--- src/rtl/ghash_block_sequencer.sv ---
// ghash_block_sequencer
//
// Front-end controller for ghash_core. It accepts 128-bit AAD and ciphertext
// blocks over a valid/ready handshake and zero-pads partial blocks. Each block
// is chained through the core, with the previous core result fed back as
// x_prev. The len(A)||len(C) block is appended last, and the final GHASH is
// presented with a one-cycle valid pulse.
//
// Optional feature macro: GHASH_SEQ_ORDER_CHECK_EN
//   defined   -> o_error is set by an AAD block accepted after a ciphertext
//                block of the same message. It is sticky until i_start or
//                i_reset.
//   undefined -> o_error is tied to 0.
//
// Parameters
//   NB_DATA       block width (128 only)
//   CORE_LATENCY  cycles from o_core_valid high to i_core_data_y valid (1..15)
//
// Ports
//   i_clock, i_reset          clock, asynchronous active-high reset
//   i_start, i_start_empty    begin a message (optionally with no data blocks)
//   i_data, i_valid, i_is_aad,
//   i_nbytes, i_last          input block and its attributes
//   o_ready                   block accepted on i_valid & o_ready
//   o_core_data_x             masked block / length block to the core
//   o_core_data_x_prev        running accumulator to the core
//   o_core_valid              one-cycle core strobe
//   i_core_data_y             core result
//   o_ghash, o_ghash_valid    final GHASH and its one-cycle pulse
//   o_busy                    high in every state except IDLE
//   o_error                   sticky ordering error
module ghash_block_sequencer #(
  parameter int NB_DATA      = 128,
  parameter int CORE_LATENCY = 1
) (
  input  logic               i_clock,
  input  logic               i_reset,
  input  logic               i_start,
  input  logic               i_start_empty,
  input  logic [NB_DATA-1:0] i_data,
  input  logic               i_valid,
  input  logic               i_is_aad,
  input  logic [4:0]         i_nbytes,
  input  logic               i_last,
  output logic               o_ready,
  output logic [NB_DATA-1:0] o_core_data_x,
  output logic [NB_DATA-1:0] o_core_data_x_prev,
  output logic               o_core_valid,
  input  logic [NB_DATA-1:0] i_core_data_y,
  output logic [NB_DATA-1:0] o_ghash,
  output logic               o_ghash_valid,
  output logic               o_busy,
  output logic               o_error
);

  typedef enum logic [2:0] {
    S_IDLE,
    S_ACCEPT,
    S_WAIT,
    S_LEN,
    S_WAIT_LEN
  } state_t;

  localparam logic [3:0] LAT = 4'(CORE_LATENCY);

  state_t             state;
  logic [NB_DATA-1:0] acc;
  logic [63:0]        len_a;
  logic [63:0]        len_c;
  logic [3:0]         wait_cnt;
  logic               last_q;

  logic [4:0]         nbytes_eff;
  logic [NB_DATA-1:0] byte_mask;
  logic [63:0]        bit_count;

  // Byte counts of 0 or above 16 mean a full block.
  assign nbytes_eff = (i_nbytes == 5'd0 || i_nbytes > 5'd16) ? 5'd16 : i_nbytes;
  assign bit_count  = {56'd0, nbytes_eff, 3'b000};

  // Byte 0 sits in the top byte lane. Lanes at or beyond nbytes_eff are cleared.
  always_comb begin
    // NOTE: default assignment first so no path through this block infers a latch.
    byte_mask = '0;
    for (int b = 0; b < 16; b++) begin
      if (5'(b) < nbytes_eff) byte_mask[NB_DATA-1-8*b -: 8] = 8'hff;
    end
  end

  assign o_ready = (state == S_ACCEPT);
  assign o_busy  = (state != S_IDLE);

`ifdef GHASH_SEQ_ORDER_CHECK_EN
  logic seen_ct;
`else
  assign o_error = 1'b0;
`endif

  // NOTE: all sequential state uses non-blocking assignments so every register
  // samples the pre-edge values, independent of statement order.
  always_ff @(posedge i_clock or posedge i_reset) begin
    if (i_reset) begin
      state              <= S_IDLE;
      acc                <= '0;
      len_a              <= '0;
      len_c              <= '0;
      wait_cnt           <= '0;
      last_q             <= 1'b0;
      o_core_data_x      <= '0;
      o_core_data_x_prev <= '0;
      o_core_valid       <= 1'b0;
      o_ghash            <= '0;
      o_ghash_valid      <= 1'b0;
`ifdef GHASH_SEQ_ORDER_CHECK_EN
      seen_ct            <= 1'b0;
      o_error            <= 1'b0;
`endif
    end else begin
      // Both strobes are single-cycle pulses.
      o_core_valid  <= 1'b0;
      o_ghash_valid <= 1'b0;

      if (i_start) begin
        // Start takes priority everywhere. It also aborts a message in flight,
        // and any core result still pending is simply never sampled.
        acc      <= '0;
        len_a    <= '0;
        len_c    <= '0;
        wait_cnt <= '0;
        last_q   <= 1'b0;
        state    <= i_start_empty ? S_LEN : S_ACCEPT;
`ifdef GHASH_SEQ_ORDER_CHECK_EN
        seen_ct  <= 1'b0;
        o_error  <= 1'b0;
`endif
      end else begin
        case (state)
          S_IDLE: ;

          S_ACCEPT: begin
            if (i_valid) begin
              o_core_data_x      <= i_data & byte_mask;
              o_core_data_x_prev <= acc;
              o_core_valid       <= 1'b1;
              if (i_is_aad) len_a <= len_a + bit_count;
              else          len_c <= len_c + bit_count;
              last_q   <= i_last;
              wait_cnt <= LAT;
              state    <= S_WAIT;
`ifdef GHASH_SEQ_ORDER_CHECK_EN
              if (!i_is_aad)    seen_ct <= 1'b1;
              else if (seen_ct) o_error <= 1'b1;
`endif
            end
          end

          S_WAIT: begin
            if (wait_cnt == 4'd0) begin
              acc   <= i_core_data_y;
              state <= last_q ? S_LEN : S_ACCEPT;
            end else begin
              wait_cnt <= wait_cnt - 4'd1;
            end
          end

          S_LEN: begin
            o_core_data_x      <= {len_a, len_c};
            o_core_data_x_prev <= acc;
            o_core_valid       <= 1'b1;
            wait_cnt           <= LAT;
            state              <= S_WAIT_LEN;
          end

          S_WAIT_LEN: begin
            if (wait_cnt == 4'd0) begin
              o_ghash       <= i_core_data_y;
              o_ghash_valid <= 1'b1;
              state         <= S_IDLE;
            end else begin
              wait_cnt <= wait_cnt - 4'd1;
            end
          end

          default: state <= S_IDLE;
        endcase
      end
    end
  end

endmodule

--- config.mk ---
export PLATFORM = ihp-sg13g2
export DESIGN_NAME = ghash_block_sequencer
export DESIGN_NICKNAME = d
export VERILOG_FILES = /design/src/rtl/ghash_block_sequencer.sv
export SDC_FILE = /design/constraint.sdc
export NUM_CORES = 2
export LEC_CHECK = 0
export BUFFER_PORTS_ARGS = -buffer_cell sg13g2_buf_4
export CAP_MARGIN = 20
export CORE_UTILIZATION = 30
export CTS_BUF_LIST = sg13g2_buf_16
export DETAILED_ROUTE_END_ITERATION = 10
export PLACE_DENSITY = 0.52
export REMOVE_ABC_BUFFERS = 1
export SLEW_MARGIN = 30
export SYNTH_ARGS = -nofsm -noshare
export SYNTH_HDL_FRONTEND = slang
export SYNTH_SLANG_ARGS = --single-unit
--- constraint.sdc ---
create_clock -name i_clock -period 13.6 [get_ports i_clock]
set_clock_uncertainty 0.1 [all_clocks]
set_input_delay 0.68 -clock i_clock [delete_from_list [all_inputs] [get_ports i_clock]]
set_output_delay 0.68 -clock i_clock [all_outputs]
set_load 0.03 [all_outputs]
# --- After elaboration in Yosys (flattened, before gate mapping) ---
# Index checks and enable logic that the tools add are counted.
classes:
  n_reduce_logical: 21
  mux: 52
  add_sub_neg: 3
  n_bitwise: 2
  n_eq_ne: 11
  magnitude_cmp: 17
ops:
  columns: ["cell", "n"]
  rows:
  - ["$mux 128", 5]
  - ["$mux 64", 8]
  - ["$pmux 128 s2", 2]
  - ["$add 64x8->64", 2]
  - ["$and 128x128->128", 1]
  - ["$mux 8", 16]
  - ["$lt 4x5->1 const A", 8]
  - ["$lt 3x5->1 const A", 4]
  - ["$pmux 3 s5", 1]
  - ["$reduce_and 3->1", 5]
  - ["$mux 3", 4]
  - ["$mux 4", 3]
  - ["$ne 3x3->1 const B", 4]
  - ["$pmux 4 s3", 1]
  - ["$reduce_bool 2->1", 6]
  - ["$lt 1x5->1 const A", 2]
  - ["$lt 2x5->1 const A", 2]
  - ["$mux 1", 8]
  - ["$eq 3x2->1 const B", 2]
  - ["$ne 2x2->1 const B", 3]
  - ["$gt 5x5->1 const B", 1]
  - ["$logic_not 5->1", 1]
  - ["$mux 5", 1]
  - ["$logic_not 4->1", 1]
  - ["other kinds (13)", 15]
totals:
  output_inout_bits: 389
  register_bits: 650
  input_bits: 268
  elab_cells: 117

# --- Depth between registers and ports, before layout ---
logic_depth:
  ltp_word: 8
  depth_mapped: 12
  mapped_depth_nobuf: 7

# --- Worst setup path after synthesis ---
# No wires, ideal clock.
synth_timing:
  path_kind: "input to register"
  start: "input i_nbytes[2]"
  end: "register len_c[29]"
  n_path_buf: 5
  required_time_ns: 13.378
  arrival_ns: 1.883
  setup_slack_ns: 11.495
  setup_time_ns: 0.122
  cell_stages: 11
  path_cell_list: "buf_4 -> nor4_2 -> or2_1 -> buf_2 -> buf_8 -> a21oi_1 -> buf_8 -> buf_4 -> nor3_1 -> nor2b_1 -> mux2_1"
synth_between:
  elab_chain_cells: 8
  elab_cells_between_ends: 9
  cone_classes: "add/sub: 1; order compare: 1; mux: 5; reduce/logical: 2"
synth_rtl:
  columns: ["element", "line", "rtl"]
  rows:
  - ["start: declaration", "43", "input logic [4:0] i_nbytes,"]
  - ["$gt 5x5->1 / $logic_not 5->1 (equally long branches)", "78", "assign nbytes_eff = (i_nbytes == 5'd0 || i_nbytes > 5'd16) ? 5'd16 : i_nbytes;"]
  - ["$logic_or 1x1->1", "78", null]
  - ["$mux 5 (*)", "78", null]
  - ["$add 64x8->64 (*)", "146", "else len_c <= len_c + bit_count;"]
  - ["$mux 64 (*)", "145", "if (i_is_aad) len_a <= len_a + bit_count;"]
  - ["$mux 64 (*)", "141", "if (i_valid) begin"]
  - ["$mux 64 (*)", "137", "case (state)"]
  - ["$mux 64 (*)", "123", "if (i_start) begin"]
  - ["end signal: assignment", "146", null]
  - ["end: declaration", "69", "logic [63:0] len_c;"]
# Mark *: on every way between the ends. The rest lies on a longest branch, timed or not. The select of a mux whose other input is x is not followed.
# A chain may end at the register's enable or synchronous reset.

# --- Worst setup path after layout ---
layout_timing:
  start: "input i_valid"
  end: "register o_core_data_x[33]"
layout_between:
  elab_chain_cells: 2
layout_rtl:
  columns: ["element", "line", "rtl"]
  rows:
  - ["start: declaration", "41", "input logic i_valid,"]
  - ["$ne 2x2->1 (no source line)", null, null]
  - ["$reduce_and 3->1 (no source line)", null, null]
  - ["end signal: assignment", "142", "o_core_data_x <= i_data & byte_mask;"]
  - ["end signal: assignment", "167", "o_core_data_x <= {len_a, len_c};"]
  - ["end: declaration", "46", "output logic [NB_DATA-1:0] o_core_data_x,"]
# No other way between the ends.

==> reports/metrics.csv <==
stage,metric,value,unit
route,routedWlPerCell,39.46,um
timing,relSlewSlack,0.5925,
setup_path,crit_required,13.71,ns
hold_path,min_from,acc[74],
cells_and_area,multi_input_area,0.01611,mm2
route,totalWireLength,130100,um
cells_and_area,seq_area,0.03155,mm2
placed_design,gp_congestion,0.6022,
route,dr.pass1.iters,4,
pwr,ir_drop,2.218,mV
floorplanning,start_util,0.3039,
cells_and_area,layout_commonest_cell,buf_4,
cts,cts_hold_buf,0,
global_routing,grt_pass1_vias,22160,
setup_path,reg2reg_to,o_core_data_x[33],
floorplanning,die_y,448.2,um
floorplanning,ioPinCount,657,
cts,clock_path_buffers,3,
cts,cts.repair.resized,0,
cells_and_area,drive_gt1_frac,0.2379,
cts,cts_sinks,644,
timing,setup_viol,0,
cells_and_area,syn_to_final_growth,27.80,%
floorplanning,tap-cell-count,0,
route,drc,0,
setup_path,critPathTopFamily,buffers and inverters,
setup_path,path_depth,13,
outcome,violations,fanout limit,
timing,drv_fanout,1,
route,metal4_length,748,um
setup_path,reg2regPathDepth,12,
cells_and_area,final_cell_mix,"655 x buf_4, 644 x dfrbpq_1, 305 x buf_1",
outcome,status,"complete, but fails checks",
route,ant_nets,0,
global_routing,grtUsageTotal,0.08190,
cts,cts_setup_buffers,0,
timing,slew_viol_final,0,
placed_design,place_ws,9.974,ns
pwr,p_int,4.490,mW
synthesis,synth-seq-cells,644,
timing,period_share,0.2359,
pwr,cellLeakagePower,6954,nW
timing,period_needed,3.208,ns
floorplanning,die_x,448.2,um
route,vias,20170,
pwr,power_density,86.91,mW/mm2
timing,max_slew.worst_pin.slew,1.022,ns
global_routing,gr-total-overflow,0,
cts,clk_root_buffer_cell,buf_16,
synthesis,syn_area,0.05122,mm2
hold_path,hold_path_class,register to register,
setup_path,crit_path_end,o_core_data_x[33],
timing,hold_viol_final,0,
setup_path,rr_startpoint,state[0],
cts,clock_latency,0.36,ns
synthesis,synth-seq-area-share,0.6161,
setup_path,crit_start,i_valid,
setup_path,critical-path-slowest-cell,nor4_1,
synthesis,syn_inst,2500,
cts,htreeDepth,4,
synthesis,synthFlopType,dfrbpq_1,
timing,clock.fmax,0.3117,GHz
pwr,p_sw,1.191,mW
cts,numCtsBuffers,98,
placed_design,dp_hpwl,105500,um
cells_and_area,utilization,0.3884,
route,post_drt_via_cell_ratio,6.121,
cells_and_area,antenna_cells,0,
pwr,pwr-share-comb,0.152,
floorplanning,num_rows,108,
setup_path,r2r_slack,10.59,ns
synthesis,syn_avg_cell_area,20.49,um2
global_routing,grt_max_degree,17,
setup_path,max_stage_delay,0.51,ns
cells_and_area,fillers,10100,
synthesis,yosysWarnings,1,
floorplanning,dieArea,0.2009,mm2
global_routing,grt_pass1_wl,185600,um
route,metal2_length,58390,um
pwr,power_frac_seq,0.528,
setup_path,path_buf_inv,9,
pwr,clockPowerShare,0.320,
timing,whs,0.1834,ns
setup_path,crit_path_max_fanout,8,
cells_and_area,layout.nets,3550,
setup_path,crit_path_end_kind,register,
flow_run,drv_cap,0,
timing,rsz0062_at_grt,no,
timing,setup_ws,10.39,ns
pwr,netSwitchingFraction,0.2094,
setup_path,crit_type,primary input to register,
route,metal3WireLength,70920,um
route,drt-initial-drc-count,938,
setup_path,crit_arrival,3.32,ns
setup_path,start_kind,primary input,
setup_path,crit_chain,"buf_4, nor2_1, nor4_1, buf_1, buf_1, buf_1, buf_1, buf_1, buf_1, buf_1, buf_1, nor2_1, a21oi_1",
setup_path,cp_common_cell,buf_1,
global_routing,antenna_found_initial,0,
cts,clkTransAtPathRegs,0.02,ns
floorplanning,core_area,0.1685,mm2
placed_design,io_buffers,655,
synthesis,ys_types,33,
cts,tritoncts,done,
## state kept, by name, indices dropped and copies added, names as in the netlist
signal	cells
len_a	61
o_core_data_x_prev	128
len_c	61
o_ghash	128
acc	128
o_core_data_x	128
o_core_valid	1
o_ghash_valid	1
wait_cnt	4
last_q	1
state	3
## through the flow
stage | setup TNS, ns | cells | total power, mW | instance area (um2)
2_1_floorplan | -1527.23 | 2222 | 3.705 | 48600
3_3_place_gp | 0 | 3182 | 3.897 | 60320
3_5_place_dp | 0 | 3182 | 3.896 | 60320
4_1_cts | 0 | 3296 | 5.714 | 65450
5_1_grt | 0 | 3296 | 5.853 | 65450
6_report | 0 | 3296 | 5.689 | 65450
## cells by family after synthesis
logic type,Yosys count,share of synthesized area
buffers and inverters,449,0.06934
AOI/OAI and AO/OA,429,0.08542
other,1,0.0001417
xor gates and xnor gates,119,0.03373
muxes,261,0.09248
and+or+nand+nor,597,0.1028
DFF,644,0.6161
## synthesized netlist by cell type, types with 3 or more instances
cell	count	share of area
a22oi_1	244	0.052
xnor2_1	101	0.029
and2_1	29	0.0051
a21o_1	9	0.0022
nor4_2	7	0.0030
nor4_1	26	0.0055
and3_1	15	0.0037
nand3_1	35	0.0062
nand2_1	47	0.0067
nor3_1	54	0.0096
buf_2	83	0.015
xor2_1	18	0.0051
inv_1	171	0.018
or4_1	6	0.0017
dfrbpq_1	644	0.62
nor3_2	5	0.0016
a21oi_1	153	0.027
or2_1	13	0.0023
mux2_1	261	0.092
buf_1	154	0.022
o21ai_1	20	0.0035
nor2b_1	9	0.0016
nand2b_1	3	0.00053
and4_1	17	0.0048
a221oi_1	3	0.00085
nor2_1	283	0.040
nand4_1	43	0.0091
buf_4	24	0.0068
buf_8	17	0.0078
## layout make-up
type | count | area share
sequential | 644 | 0.4820
tie | 1 | 0.0001109
clock buffer | 113 | 0.07831
inverter | 171 | 0.01422
clock inverter | 1 | 0.0001663
timing repair buffer | 960 | 0.1791
multi-input combinational | 1406 | 0.2461
## power by group through the flow
stage | registers [mW] | logic [mW] | clock network, mW
finish | 3.00 | 0.867 | 1.82
global route | 3.02 | 0.922 | 1.91
global placement | 3.02 | 0.876 | 0
floorplan | 3.32 | 0.390 | 0
CTS | 3.00 | 0.877 | 1.83
detailed placement | 3.02 | 0.876 | 0
## worst min-delay path by stage
| stage | end | cells past startpoint |
|---|---|---|
| global route | o_core_data_x_prev[126] | 1 |
| finish | o_core_data_x_prev[74] | 1 |
| global placement | wait_cnt[3] | 1 |
| detailed placement | wait_cnt[3] | 1 |
| CTS | o_core_data_x_prev[19] | 1 |
| floorplan | wait_cnt[3] | 1 |
## routing by layer
| layer | up-vias | share of wire | global-route usage |
|---|---|---|---|
| Metal4 | 0 | 0.0058 | 0 |
| Metal3 | 152 | 0.55 | 0.1619 |
| Metal5 | - | 0 | 0 |
| Metal2 | 9383 | 0.45 | 0.1645 |
| Metal1 | 10640 | - | - |
Power figures use the tool's default switching activity.
